### config.mk
export PLATFORM = asap7
export DESIGN_NAME = word_tx_serializer
export DESIGN_NICKNAME = d
export VERILOG_FILES = /design/src/rtl/word_tx_serializer_pkg.sv /design/src/rtl/word_tx_serializer.sv
export SDC_FILE = /design/constraint.sdc
export NUM_CORES = 1
export LEC_CHECK = 0
export BUFFER_PORTS_ARGS = -buffer_cell BUFx2_ASAP7_75t_R
export CELL_PAD_IN_SITES_DETAIL_PLACEMENT = 1
export CELL_PAD_IN_SITES_GLOBAL_PLACEMENT = 1
export CORE_MARGIN = 1.5
export CORE_UTILIZATION = 49
export CORNER = BC
export CTS_BUF_LIST = BUFx2_ASAP7_75t_R BUFx4_ASAP7_75t_R BUFx8_ASAP7_75t_R
export CTS_CLUSTER_SIZE = 25
export DETAILED_ROUTE_END_ITERATION = 10
export GPL_ROUTABILITY_DRIVEN = 0
export PLACE_DENSITY = 0.95
export SYNTH_ARGS = -nofsm -noshare
export SYNTH_HDL_FRONTEND = slang
export SYNTH_SLANG_ARGS = --single-unit
### constraint.sdc
# times in ps, capacitances in fF
create_clock -name clk -period 322 [get_ports clk]
set_clock_uncertainty 10 [all_clocks]
set_input_delay 32.2 -clock clk [delete_from_list [all_inputs] [get_ports clk]]
set_output_delay 32.2 -clock clk [all_outputs]
set_load 2 [all_outputs]
### src/rtl/word_tx_serializer_pkg.sv
// Shared debug package: FSM state encoding and sizing constants
// used by the word-to-byte serializer feeding the UART transmitter.
package word_tx_serializer_pkg;

   localparam int DBG_BYTE_WIDTH     = 8;
   localparam int DBG_NBITS          = 32;
   localparam int DBG_BYTES_PER_WORD = DBG_NBITS / 8;

   typedef enum logic [1:0] {
      ST_IDLE = 2'd0,
      ST_SEND = 2'd1,
      ST_WAIT = 2'd2,
      ST_DONE = 2'd3
   } tx_state_e;

   function automatic int bytes_per_word(input int nbits);
      return nbits / 8;
   endfunction

endpackage

### src/rtl/word_tx_serializer.sv
// Splits an NBITS word into bytes (LSB first) for a UART transmitter.
// Define WORD_TX_CHECKSUM_EN to append an XOR checksum byte.
module word_tx_serializer
   import word_tx_serializer_pkg::*;
#(
   parameter int NBITS      = DBG_NBITS,
   parameter int BYTE_WIDTH = DBG_BYTE_WIDTH
) (
   input  logic                  clk,
   input  logic                  rst,
   input  logic                  tx_start,
   input  logic [NBITS-1:0]      tx_Data,
   input  logic                  byte_done,
   output logic [BYTE_WIDTH-1:0] byte_Data,
   output logic                  byte_start,
   output logic                  tx_done,
   output logic                  busy
);

   localparam int NBYTES = bytes_per_word(NBITS);
`ifdef WORD_TX_CHECKSUM_EN
   localparam int TOTAL  = NBYTES + 1;
`else
   localparam int TOTAL  = NBYTES;
`endif
   localparam int IW     = $clog2(TOTAL + 1);

   tx_state_e             r_state;
   tx_state_e             w_next;
   logic [NBITS-1:0]      r_shift;
   logic [IW-1:0]         r_idx;
   logic [BYTE_WIDTH-1:0] r_byte;
   logic [IW-1:0]         w_nidx;
   logic [BYTE_WIDTH-1:0] w_data_byte;
   logic [BYTE_WIDTH-1:0] w_nbyte;
   logic                  w_last;
   logic                  w_load;
   logic                  w_adv;

   assign w_last = (r_idx == IW'(TOTAL - 1));
   assign w_load = (r_state == ST_IDLE) && tx_start;
   assign w_adv  = (r_state == ST_WAIT) && byte_done && !w_last;
   assign w_nidx = r_idx + IW'(1);

   // Past the last data byte the shift yields zero
   assign w_data_byte =
      BYTE_WIDTH'(r_shift >> (BYTE_WIDTH * int'(w_nidx)));

`ifdef WORD_TX_CHECKSUM_EN
   logic [BYTE_WIDTH-1:0] r_csum;

   always_ff @(posedge clk) begin
      if (rst) begin
         r_csum <= '0;
      end else if (w_load) begin
         r_csum <= tx_Data[BYTE_WIDTH-1:0];
      end else if (w_adv) begin
         r_csum <= r_csum ^ w_data_byte;
      end
   end

   assign w_nbyte = (w_nidx == IW'(NBYTES)) ? r_csum : w_data_byte;
`else
   assign w_nbyte = w_data_byte;
`endif

   always_ff @(posedge clk) begin
      if (rst) begin
         r_state <= ST_IDLE;
      end else begin
         r_state <= w_next;
      end
   end

   always_comb begin
      w_next = r_state;
      case (r_state)
         ST_IDLE: if (tx_start)  w_next = ST_SEND;
         ST_SEND:                w_next = ST_WAIT;
         ST_WAIT: if (byte_done) w_next = w_last ? ST_DONE : ST_SEND;
         ST_DONE:                w_next = ST_IDLE;
         default:                w_next = ST_IDLE;
      endcase
   end

   always_comb begin
      byte_start = 1'b0;
      tx_done    = 1'b0;
      busy       = 1'b1;
      case (r_state)
         ST_IDLE: busy       = 1'b0;
         ST_SEND: byte_start = 1'b1;
         ST_DONE: tx_done    = 1'b1;
         default: ;
      endcase
   end

   always_ff @(posedge clk) begin
      if (rst) begin
         r_shift <= '0;
         r_idx   <= '0;
         r_byte  <= '0;
      end else if (w_load) begin
         r_shift <= tx_Data;
         r_idx   <= '0;
         r_byte  <= tx_Data[BYTE_WIDTH-1:0];
      end else if (w_adv) begin
         r_idx   <= w_nidx;
         r_byte  <= w_nbyte;
      end
   end

   assign byte_Data = r_byte;

endmodule
[Word-level counts from Yosys, hierarchy flattened]
Cells that the tools add are included.
Operators by class
  $add $sub $neg: 1
  equality and inequality tests: 6
  shifts and indexed selects: 1
  muxes and demuxes: 9
  reduce and logical (&&, ||, !) cells: 8
Operators with widths (count)
  right shift 32 x 6 -> 8 bit: 1
  2-to-1 mux 8 bit: 2
  case mux 2 bit (4 select lines): 1
  2-to-1 mux 2 bit: 3
  == test 2 bit, second input constant: 2
  != test 2 bit, second input constant: 2
  adder 3 x 1 -> 3 bit, second input constant: 1
  == test 3 x 2 -> 1 bit, second input constant: 1
  logical AND 1 bit: 3
  2-to-1 mux 1 bit: 3
  == test 2 x 1 -> 1 bit, second input constant: 1
  logical NOT 2 bit: 1
  AND reduction 2 bit: 1
  nonzero test 2 bit: 1
  OR reduction 2 bit: 1
  logical NOT 1 bit: 1
Word-level totals
  register bits after elaboration: 45
  bits of input ports: 36
  output and inout bits: 11
  word-level logic and storage cells: 29

[Depth between registers and ports, before layout]
Gate-level depths: netlist of run 1.
  word-level depth: 5
  depth in mapped cells: 6
  gate-level depth less buffers: 4

[Worst setup path before layout of run 1]
OpenSTA, ideal clock, no wires.
  kind: register to register
  start point: register r_state[1]
  end point: register r_byte[5] (netlist: byte_Data[5])
  setup time: 15.1 ps
  arrival time: 145.0 ps
  data required time: 296.9 ps
  slack: 151.8 ps
  cell stages (with the launch flop): 6
  path buffers: 2
  clock period less this slack: 170.2 ps
  cells stage by stage: DFFHQNx1 -> BUFx6f -> AND3x1 -> BUFx3 -> AND2x2 -> OA31x2
Between the ends
  cells in the longest elaborated chain, start to end: 4
  elaborated cells on any way between the ends: 7
  those cells by class: eq/ne (1); mux (1); reduce/logical (5)
RTL lines
  from (decl): RTL line word_tx_serializer.sv:28  | tx_state_e r_state;
  from (signal assigned): RTL line word_tx_serializer.sv:71  | r_state <= w_next;
  == test 2 bit: RTL line word_tx_serializer.sv:42  | assign w_adv = (r_state == ST_WAIT) && byte_done && !w_last;
  logical AND 1 bit (2 in series): RTL line word_tx_serializer.sv:42
  nonzero test 2 bit (no line)
  to (signal assigned): RTL line word_tx_serializer.sv:106  | r_byte <= tx_Data[BYTE_WIDTH-1:0];
  to (signal assigned): RTL line word_tx_serializer.sv:109  | r_byte <= w_nbyte;
  to (decl): RTL line word_tx_serializer.sv:32  | logic [BYTE_WIDTH-1:0] r_byte;
Several ways; a longest one is shown, not always the timed one.
A chain may end at the register's enable or synchronous reset.

[Final worst setup path of run 1]
  start point: register r_idx[1]
  end point: register r_byte[7] (netlist: byte_Data[7])
Between the ends
  cells in the longest elaborated chain, start to end: 4
  elaborated cells on any way between the ends: 8
  those cells by class: add/sub (1); eq/ne (1); shift (1); mux (2); reduce/logical (3)
RTL lines
  from (decl): RTL line word_tx_serializer.sv:31  | logic [IW-1:0] r_idx;
  from (signal assigned): RTL line word_tx_serializer.sv:108  | r_idx <= w_nidx;
  adder 3 x 1 -> 3 bit or == test 3 x 2 -> 1 bit (tied branches): RTL line word_tx_serializer.sv:43, word_tx_serializer.sv:40
  right shift 32 x 6 -> 8 bit or logical NOT 1 bit (tied branches): RTL line word_tx_serializer.sv:47, word_tx_serializer.sv:42
  2-to-1 mux 8 bit or logical AND 1 bit (tied branches): RTL line word_tx_serializer.sv:107, word_tx_serializer.sv:42
  2-to-1 mux 8 bit or nonzero test 2 bit (tied branches)
Several ways; a longest one is shown, not always the timed one. The select of a mux whose other input is x is not followed.

==> report_table.html, run 1 <==
<table>
<tr><th>Metric</th><th>Value</th></tr>
<tr><th colspan="2">Logic synthesis</th></tr>
<tr><td>Synthesized flop and latch total</td><td>45</td></tr>
<tr><td>Total number of yosys warnings</td><td>1</td></tr>
<tr><td>Count leader, synth</td><td>OA211x2_ASAP7_75t_R</td></tr>
<tr><td>Gate Count Post-Synth</td><td>245</td></tr>
<tr><td>Top area cells in the synthesized netlist</td><td>DFFHQNx1_ASAP7_75t_R 40%, OA211x2_ASAP7_75t_R 21%, NAND2x1_ASAP7_75t_R 8.8%, OA31x2_ASAP7_75t_R 5.3%, INVx1_ASAP7_75t_R 4.1%</td></tr>
<tr><td>Primary flip-flop cell chosen by synthesis mapping</td><td>DFFHQNx1_ASAP7_75t_R</td></tr>
<tr><td>Netlist area before placement</td><td>32.7 µm²</td></tr>
<tr><td>Sequential fraction of the synthesis area</td><td>0.401</td></tr>
<tr><td>Commonest cells in the synthesized netlist</td><td>58 x OA211x2_ASAP7_75t_R, 45 x DFFHQNx1_ASAP7_75t_R, 33 x NAND2x1_ASAP7_75t_R</td></tr>
<tr><td>Average cell area after synthesis</td><td>0.133 µm²</td></tr>
<tr><td>Number of nets in the synthesized netlist</td><td>between 200 and 300</td></tr>
<tr><td>Synth top area share</td><td>0.401</td></tr>
<tr><td>Library cell with the largest summed area after synthesis</td><td>DFFHQNx1_ASAP7_75t_R</td></tr>
<tr><td>Number of distinct library cells after synthesis</td><td>21</td></tr>
<tr><td>Fraction of registers with async set or reset after synthesis</td><td>0</td></tr>
<tr><th colspan="2">Layout</th></tr>
<tr><td>Area growth from synthesis to final layout</td><td>15.6%</td></tr>
<tr><td>Non-Filler Instances</td><td>356</td></tr>
<tr><td>Inserted Diodes</td><td>0</td></tr>
<tr><td>Fillers</td><td>484</td></tr>
<tr><td>Number of nets in the finished design</td><td>334</td></tr>
<tr><td>Footprint of the multi-input gates</td><td>16.3 µm²</td></tr>
<tr><td>Storage cell area</td><td>13.1 µm²</td></tr>
<tr><td>Post-route cell area</td><td>between 30 and 40 µm²</td></tr>
<tr><td>Fraction of final layout cells sized beyond drive strength 1</td><td>0.537</td></tr>
<tr><th colspan="2">Placement</th></tr>
<tr><td>Buffers added on ports</td><td>46</td></tr>
<tr><td>Placed cell areas</td><td>36.0 µm²</td></tr>
<tr><td>Estimated wirelength of the detail-placed design</td><td>489 µm</td></tr>
<tr><td>Pre-CTS WS</td><td>107 ps</td></tr>
<tr><td>Cell count after placement</td><td>333</td></tr>
<tr><th colspan="2">CTS</th></tr>
<tr><td>CTS buffer count</td><td>5</td></tr>
<tr><td>Clock slew at reported path FFs</td><td>29 ps</td></tr>
<tr><td>Post-CTS repair timing setup buffer count</td><td>0</td></tr>
<tr><td>Maximum count of clock buffers along a single path</td><td>2</td></tr>
<tr><td>Level count of the clock H-tree</td><td>2</td></tr>
<tr><td>Hold-fix buffer count after cts</td><td>15</td></tr>
<tr><td>CTS resizes</td><td>0</td></tr>
<tr><td># clock sinks</td><td>between 40 and 50</td></tr>
<tr><td>Library cell used as clock root buffer</td><td>BUFx2_ASAP7_75t_R</td></tr>
<tr><td>TritonCTS clock tree</td><td>done</td></tr>
<tr><td>Worst-Skew Late Latency</td><td>just over 40 ps</td></tr>
<tr><th colspan="2">Setup path</th></tr>
<tr><td>Worst path arrival time</td><td>between 200 and 250 ps</td></tr>
<tr><td>Setup Crit Path Kind</td><td>register to register</td></tr>
<tr><td>Launching element type of the critical path</td><td>register</td></tr>
<tr><td>Reg2Reg Depth</td><td>5</td></tr>
<tr><td>Largest fanout on the critical path</td><td>21</td></tr>
<tr><td>Critical path endpoint category</td><td>register</td></tr>
<tr><td>Data required time of the critical path</td><td>343 ps</td></tr>
<tr><th colspan="2">Outcome</th></tr>
<tr><td>Status</td><td>complete, no violations</td></tr>
<tr><th colspan="2">Timing</th></tr>
<tr><td>Post-Route Hold Slack</td><td>about 2.5 ps</td></tr>
<tr><td>Final min period</td><td>217 ps</td></tr>
<tr><td>Final sum of negative setup slack</td><td>0 ps</td></tr>
<tr><td>Final Hold Vio Count</td><td>0</td></tr>
<tr><td>Unrepaired setup endpoints after global routing</td><td>false</td></tr>
<tr><td>Measured slew at the worst slew-check pin</td><td>179 ps</td></tr>
<tr><td>Final-report setup violation count</td><td>0</td></tr>
<tr><td>Share of the cycle needed by the critical path after routing</td><td>0.674</td></tr>
<tr><td>Worst slew slack as a fraction of its limit</td><td>0.440</td></tr>
<tr><td>Min setup slack post-route</td><td>105 ps</td></tr>
<tr><td>Slew Limit Fails</td><td>0</td></tr>
<tr><td>Max Clock Freq</td><td>4610 MHz</td></tr>
<tr><th colspan="2">Drt</th></tr>
<tr><td>Via-per-instance ratio</td><td>between 6 and 7</td></tr>
<tr><td>Post-route ant nets</td><td>0</td></tr>
<tr><td>Wire length per cell after detailed routing</td><td>1.90 µm</td></tr>
<tr><td>Post-route DRC violation count</td><td>0</td></tr>
<tr><td>DRC marker count from the first detailed-route iteration</td><td>66</td></tr>
<tr><td>Pre-Repair DR Iteration Count</td><td>4</td></tr>
<tr><td>Total length of routed wires</td><td>678 µm</td></tr>
<tr><td>Detailed-route via count</td><td>2,365</td></tr>
<tr><th colspan="2">Power and ir drop</th></tr>
<tr><td>Cell area power density</td><td>11,800 nW/µm²</td></tr>
<tr><td>Leak</td><td>23.4 nW</td></tr>
<tr><td>Largest vdd supply drop</td><td>between 2 and 2.5 mV</td></tr>
<tr><th colspan="2">GRT</th></tr>
<tr><td>Number of global-route vias before repair</td><td>~2,300</td></tr>
<tr><td>Aggregate global routing overflow</td><td>0</td></tr>
<tr><td>Wire length of the first global-routing pass</td><td>1070 µm</td></tr>
<tr><td>Global Route Usage Sum</td><td>0.0664</td></tr>
<tr><td>Pin count of the biggest net entering global routing</td><td>43</td></tr>
<tr><th colspan="2">Die</th></tr>
<tr><td>Starting utilization of the core area</td><td>0.512</td></tr>
<tr><td>Area enclosed by the die boundary</td><td>125 µm²</td></tr>
<tr><td>Core Rows</td><td>29</td></tr>
<tr><td>Chip width</td><td>11.2 µm</td></tr>
<tr><td>IO Count</td><td>47</td></tr>
<tr><td>Die span in y</td><td>11.2 µm</td></tr>
<tr><td>Core Footprint</td><td>63.8 µm²</td></tr>
<tr><th colspan="2">Job</th></tr>
<tr><td>Max-cap viol count</td><td>0</td></tr>
<tr><th colspan="2">Worst hold path</th></tr>
<tr><td>Tightest Hold Check Type</td><td>input pin to register</td></tr>
<tr><td>Hold Path Stages</td><td>3</td></tr>
</table>
## worst max-delay path, stage by stage, from the launching register on
cell,delay [ps]
DFFHQNx1_ASAP7_75t_R,75
BUFx3_ASAP7_75t_R,41
NAND2x1_ASAP7_75t_R,17
OA211x2_ASAP7_75t_R,21
OA211x2_ASAP7_75t_R,19
OA31x2_ASAP7_75t_R,19
## where the power goes
part           switching (mW)  internal, mW
logic                  0.0421        0.0528
clock network          0.0658        0.0390
registers              0.0130         0.232
## cell families after synthesis
logic type / Yosys count / share of synthesized area
compound gates: 77 / 0.295
xor+xnor: 1 / 0.00490
simple gates: 73 / 0.200
flops: 45 / 0.401
buf+inv: 49 / 0.0990
## registers in the layout, summed over array words and instances, names as in the netlist
register	count
byte_Data	8
r_idx	3
r_shift	32
r_state	2
## routing by layer
layer | track usage | vias to the layer above | wire length, µm
M1 | - | 950 | -
M4 | 0.0229 | 31 | 53
M7 | 0 | - | 0
M5 | 0.0250 | 0 | 29
M6 | 0 | 0 | 0
M2 | 0.137 | 1271 | 261
M3 | 0.138 | 113 | 334
## through the flow
| step | total power [mW] | util |
|---|---|---|
| detailed placement | 0.343 | 0.565 |
| floorplan | 0.328 | - |
| global route | 0.455 | 0.592 |
| CTS | 0.445 | 0.591 |
| finish | 0.445 | 0.592 |
| global placement | 0.342 | 0.565 |
## cell type report
| type | instances | share of cell area |
|---|---|---|
| clock buffer | 7 | 0.0162 |
| inverter | 31 | 0.0359 |
| multi-input combinational | 151 | 0.432 |
| sequential | 45 | 0.347 |
| tap | 58 | 0.0447 |
| timing repair buffer | 64 | 0.124 |
## final timing paths
kind	startpoint	endpoint	slack [ps]
max	r_idx[1]$_SDFFE_PP0P_	byte_Data[7]$_SDFFE_PP0P_	105
min	rst	r_idx[1]$_SDFFE_PP0P_	2
max reg2reg	r_idx[1]$_SDFFE_PP0P_	byte_Data[7]$_SDFFE_PP0P_	105
min reg2reg	r_idx[2]$_SDFFE_PP0P_	r_idx[2]$_SDFFE_PP0P_	43
## placed cells by master (no fill, tap or decap)
cell                   n
INVx1_ASAP7_75t_R     31
AND3x1_ASAP7_75t_R     5
OAI21x1_ASAP7_75t_R    1
BUFx8_ASAP7_75t_R      1
OR4x1_ASAP7_75t_R      1
OR2x6_ASAP7_75t_R      1
AND2x2_ASAP7_75t_R    11
BUFx2_ASAP7_75t_R     68
XNOR2x2_ASAP7_75t_R    1
DFFHQNx1_ASAP7_75t_R  45
OR3x1_ASAP7_75t_R     10
OA211x2_ASAP7_75t_R   58
BUFx3_ASAP7_75t_R      2
NOR2x1_ASAP7_75t_R    11
NAND2x1_ASAP7_75t_R   33
NAND2x2_ASAP7_75t_R    1
OA21x2_ASAP7_75t_R     9
AO21x1_ASAP7_75t_R     1
OA31x2_ASAP7_75t_R     8
Note: power is estimated with default switching activity, not from simulation.
==> run 2, diff against run 1 <==
--- a/config.mk
+++ b/config.mk
@@ -9,13 +9,13 @@
 export CELL_PAD_IN_SITES_DETAIL_PLACEMENT = 1
 export CELL_PAD_IN_SITES_GLOBAL_PLACEMENT = 1
 export CORE_MARGIN = 1.5
-export CORE_UTILIZATION = 49
+export CORE_UTILIZATION = 45
 export CORNER = BC
 export CTS_BUF_LIST = BUFx2_ASAP7_75t_R BUFx4_ASAP7_75t_R BUFx8_ASAP7_75t_R
 export CTS_CLUSTER_SIZE = 25
 export DETAILED_ROUTE_END_ITERATION = 10
 export GPL_ROUTABILITY_DRIVEN = 0
-export PLACE_DENSITY = 0.95
+export PLACE_DENSITY = 0.93
 export SYNTH_ARGS = -nofsm -noshare
 export SYNTH_HDL_FRONTEND = slang
 export SYNTH_SLANG_ARGS = --single-unit
==> constraint.sdc (replaced) <==
# times in ps, capacitances in fF
create_clock -name clk -period 220 [get_ports clk]
set_clock_uncertainty 10 [all_clocks]
set_input_delay 22 -clock clk [delete_from_list [all_inputs] [get_ports clk]]
set_output_delay 22 -clock clk [all_outputs]
set_load 2 [all_outputs]
==> report_table.html, run 2 (synthesized netlist as in run 1, its figures left out) <==
<table>
<tr><th>Metric</th><th>Value</th></tr>
<tr><th colspan="2">Outcome</th></tr>
<tr><td>Status</td><td>complete, no violations</td></tr>
<tr><th colspan="2">Die</th></tr>
<tr><td>Core Rows</td><td>31 (+6.9%)</td></tr>
<tr><td>Area enclosed by the die boundary</td><td>133 µm² (+6.5%)</td></tr>
<tr><td>Die span in y</td><td>11.5 µm (+3.2%)</td></tr>
<tr><td>Chip width</td><td>11.5 µm (+3.2%)</td></tr>
<tr><td>Core Footprint</td><td>71.0 µm² (+11%)</td></tr>
<tr><td>IO Count</td><td>47 (unchanged)</td></tr>
<tr><td>Starting utilization of the core area</td><td>0.461 (-0.0514)</td></tr>
<tr><th colspan="2">GRT</th></tr>
<tr><td>Aggregate global routing overflow</td><td>0 (unchanged)</td></tr>
<tr><td>Number of global-route vias before repair</td><td>2,509 (+9.0%)</td></tr>
<tr><td>Pin count of the biggest net entering global routing</td><td>41 (-4.7%)</td></tr>
<tr><td>Global Route Usage Sum</td><td>0.0672 (+0.000797)</td></tr>
<tr><td>Wire length of the first global-routing pass</td><td>1180 µm (+11%)</td></tr>
<tr><th colspan="2">Power and ir drop</th></tr>
<tr><td>Leak</td><td>25.1 nW (+7.2%)</td></tr>
<tr><td>Largest vdd supply drop</td><td>4.05 mV (+73%)</td></tr>
<tr><td>Cell area power density</td><td>16,500 nW/µm² (+40%)</td></tr>
<tr><td>Power after layout</td><td>666 µW (+50%)</td></tr>
<tr><th colspan="2">Timing</th></tr>
<tr><td>Final Hold Vio Count</td><td>0 (unchanged)</td></tr>
<tr><td>Final-report setup violation count</td><td>0 (unchanged)</td></tr>
<tr><td>Measured slew at the worst slew-check pin</td><td>86.2 ps (-93.0 ps)</td></tr>
<tr><td>Final sum of negative setup slack</td><td>0 ps (unchanged)</td></tr>
<tr><td>Share of the cycle needed by the critical path after routing</td><td>0.934 (+0.260)</td></tr>
<tr><td>Worst slew slack as a fraction of its limit</td><td>0.731 (+0.291)</td></tr>
<tr><td>Final min period</td><td>205 ps (-11.7 ps)</td></tr>
<tr><td>Max Clock Freq</td><td>4870 MHz (+5.7%)</td></tr>
<tr><td>Slew Limit Fails</td><td>0 (unchanged)</td></tr>
<tr><td>Unrepaired setup endpoints after global routing</td><td>false</td></tr>
<tr><th colspan="2">Layout</th></tr>
<tr><td>Most frequent cells in the layout</td><td>94 x BUFx2_ASAP7_75t_R, 58 x OA211x2_ASAP7_75t_R, 45 x DFFHQNx1_ASAP7_75t_R</td></tr>
<tr><td>Inserted Diodes</td><td>0 (unchanged)</td></tr>
<tr><td>Flip-flop count of the largest register after layout</td><td>32 (unchanged)</td></tr>
<tr><td>Number of nets in the finished design</td><td>365 (+9.3%)</td></tr>
<tr><td>Register with the most flip-flops</td><td>r_shift</td></tr>
<tr><td>Post-route cell area</td><td>40.3 µm² (+6.6%)</td></tr>
<tr><td>Fraction of final layout cells sized beyond drive strength 1</td><td>0.582 (+0.0449)</td></tr>
<tr><td>Most common cell after layout, fill and taps aside</td><td>BUFx2_ASAP7_75t_R</td></tr>
<tr><td>Area growth from synthesis to final layout</td><td>23.3%</td></tr>
<tr><th colspan="2">Drt</th></tr>
<tr><td>DRC marker count from the first detailed-route iteration</td><td>53 (-20%)</td></tr>
<tr><td>Post-route ant nets</td><td>0 (unchanged)</td></tr>
<tr><td>Pre-Repair DR Iteration Count</td><td>3 (-1)</td></tr>
<tr><td>Detailed-route via count</td><td>2,554 (+8.0%)</td></tr>
<tr><td>Wire length per cell after detailed routing</td><td>1.86 µm (-2.2%)</td></tr>
<tr><td>Wire length on M3</td><td>365 µm (+9.3%)</td></tr>
<tr><td>WL M4</td><td>61 µm (+15%)</td></tr>
<tr><td>Post-route DRC violation count</td><td>0 (unchanged)</td></tr>
<tr><td>Total length of routed wires</td><td>730 µm (+7.7%)</td></tr>
<tr><td>Via-per-instance ratio</td><td>6.52 (-1.9%)</td></tr>
<tr><td>Wire length on M2</td><td>271 µm (+3.8%)</td></tr>
<tr><th colspan="2">CTS</th></tr>
<tr><td>TritonCTS clock tree</td><td>done</td></tr>
<tr><td>Worst-Skew Late Latency</td><td>44 ps (+4 ps)</td></tr>
<tr><td>CTS buffer count</td><td>5 (unchanged)</td></tr>
<tr><td>CTS resizes</td><td>0 (unchanged)</td></tr>
<tr><td># clock sinks</td><td>45 (unchanged)</td></tr>
<tr><td>Library cell used as clock root buffer</td><td>BUFx2_ASAP7_75t_R</td></tr>
<tr><td>Maximum count of clock buffers along a single path</td><td>2 (unchanged)</td></tr>
<tr><td>Clock slew at reported path FFs</td><td>37 ps (+8 ps)</td></tr>
<tr><td>Level count of the clock H-tree</td><td>2 (unchanged)</td></tr>
<tr><th colspan="2">Job</th></tr>
<tr><td>Max-cap viol count</td><td>0 (unchanged)</td></tr>
<tr><th colspan="2">Setup path</th></tr>
<tr><td>Crit-path slowest cell</td><td>DFFHQNx1_ASAP7_75t_R</td></tr>
<tr><td>Setup Crit Path Kind</td><td>register to register</td></tr>
<tr><td>Largest fanout on the critical path</td><td>40 (+90%)</td></tr>
<tr><td>Data required time of the critical path</td><td>253 ps (-91 ps)</td></tr>
<tr><td>Critical Path, Cell by Cell</td><td>NAND2x2, OR2x6, OA211x2, OA31x2</td></tr>
<tr><td>Longest individual stage delay on the worst path</td><td>61 ps (-15 ps)</td></tr>
<tr><td>Critical path endpoint category</td><td>register</td></tr>
<tr><td>Worst path arrival time</td><td>238 ps (about the same)</td></tr>
<tr><td>Launching element type of the critical path</td><td>register</td></tr>
<tr><td>Reg2Reg Depth</td><td>4 (-1)</td></tr>
<tr><th colspan="2">Placement</th></tr>
<tr><td>Estimated wirelength of the detail-placed design</td><td>517 µm (+5.9%)</td></tr>
<tr><td>Placed cell areas</td><td>36.6 µm² (+1.5%)</td></tr>
<tr><td>Buffers added on ports</td><td>46 (unchanged)</td></tr>
<tr><th colspan="2">Worst hold path</th></tr>
<tr><td>Tightest Hold Check Type</td><td>input pin to register</td></tr>
<tr><td>Hold Path Stages</td><td>3 (unchanged)</td></tr>
</table>
[run 2: layout make-up]
cell class	instances	area, µm²
fillers	541	30.6
multi-input cells	151	16.3
flip-flops and latches	45	13.1
repair buffers	95	7.07
well taps	62	1.81
inverters	31	1.36
clock buffers	5	0.365
clock inverters	3	0.262
[run 2: metrics by stage]
| stage | instances | worst slack [ps] | hold WS (ps) | util |
|---|---|---|---|---|
| floorplan | 245 | 49.8 | 21.2 | - |
| global placement | 341 | 32.8 | 34.5 | 0.515 |
| detailed placement | 341 | 29.7 | 34.7 | 0.515 |
| CTS | 391 | 28.8 | 1.30 | 0.567 |
| global route | 392 | 10.6 | 0.957 | 0.568 |
| finish | 392 | 14.5 | 2.52 | 0.568 |
[run 2: worst max-delay path, delay by kind of cell (launching register included)]
| kind | cells | cell delay (ps) |
|---|---|---|
| AO/OA/AOI/OAI | 2 | 64 |
| AND/OR/NAND/NOR | 2 | 53 |
| flip-flops | 1 | 61 |
[run 2: worst paths after layout]
kind                           start                   endpoint  slack [ps]
min reg2reg    r_idx[2]$_SDFFE_PP0P_      r_idx[2]$_SDFFE_PP0P_          43
max reg2reg  r_state[1]$_SDFFE_PP0P_  byte_Data[6]$_SDFFE_PP0P_          15
max          r_state[1]$_SDFFE_PP0P_  byte_Data[6]$_SDFFE_PP0P_          15
min                      tx_Data[29]   r_shift[29]$_SDFFE_PP0P_           3
[run 2: what timing repair did]
item / CTS / global route
hold endpoints to repair: 35 / 1
setup buffers: 0 / 0
hold buffers: 42 / 1
[run 2: routing by layer]
| metal | part of all wire | GRT usage |
|---|---|---|
| M2 | 0.37 | 0.142 |
| M3 | 0.50 | 0.140 |
| M4 | 0.084 | 0.0211 |
| M5 | 0.044 | 0.0230 |
| M6 | 0 | 0 |
| M7 | 0 | 0 |
[run 2: report_power, final]
group	leakage (nW)	switching, mW	internal (mW)
sequential	7.28	0.0180	0.340
combinational	17.4	0.0661	0.0854
clock	0.413	0.115	0.0414
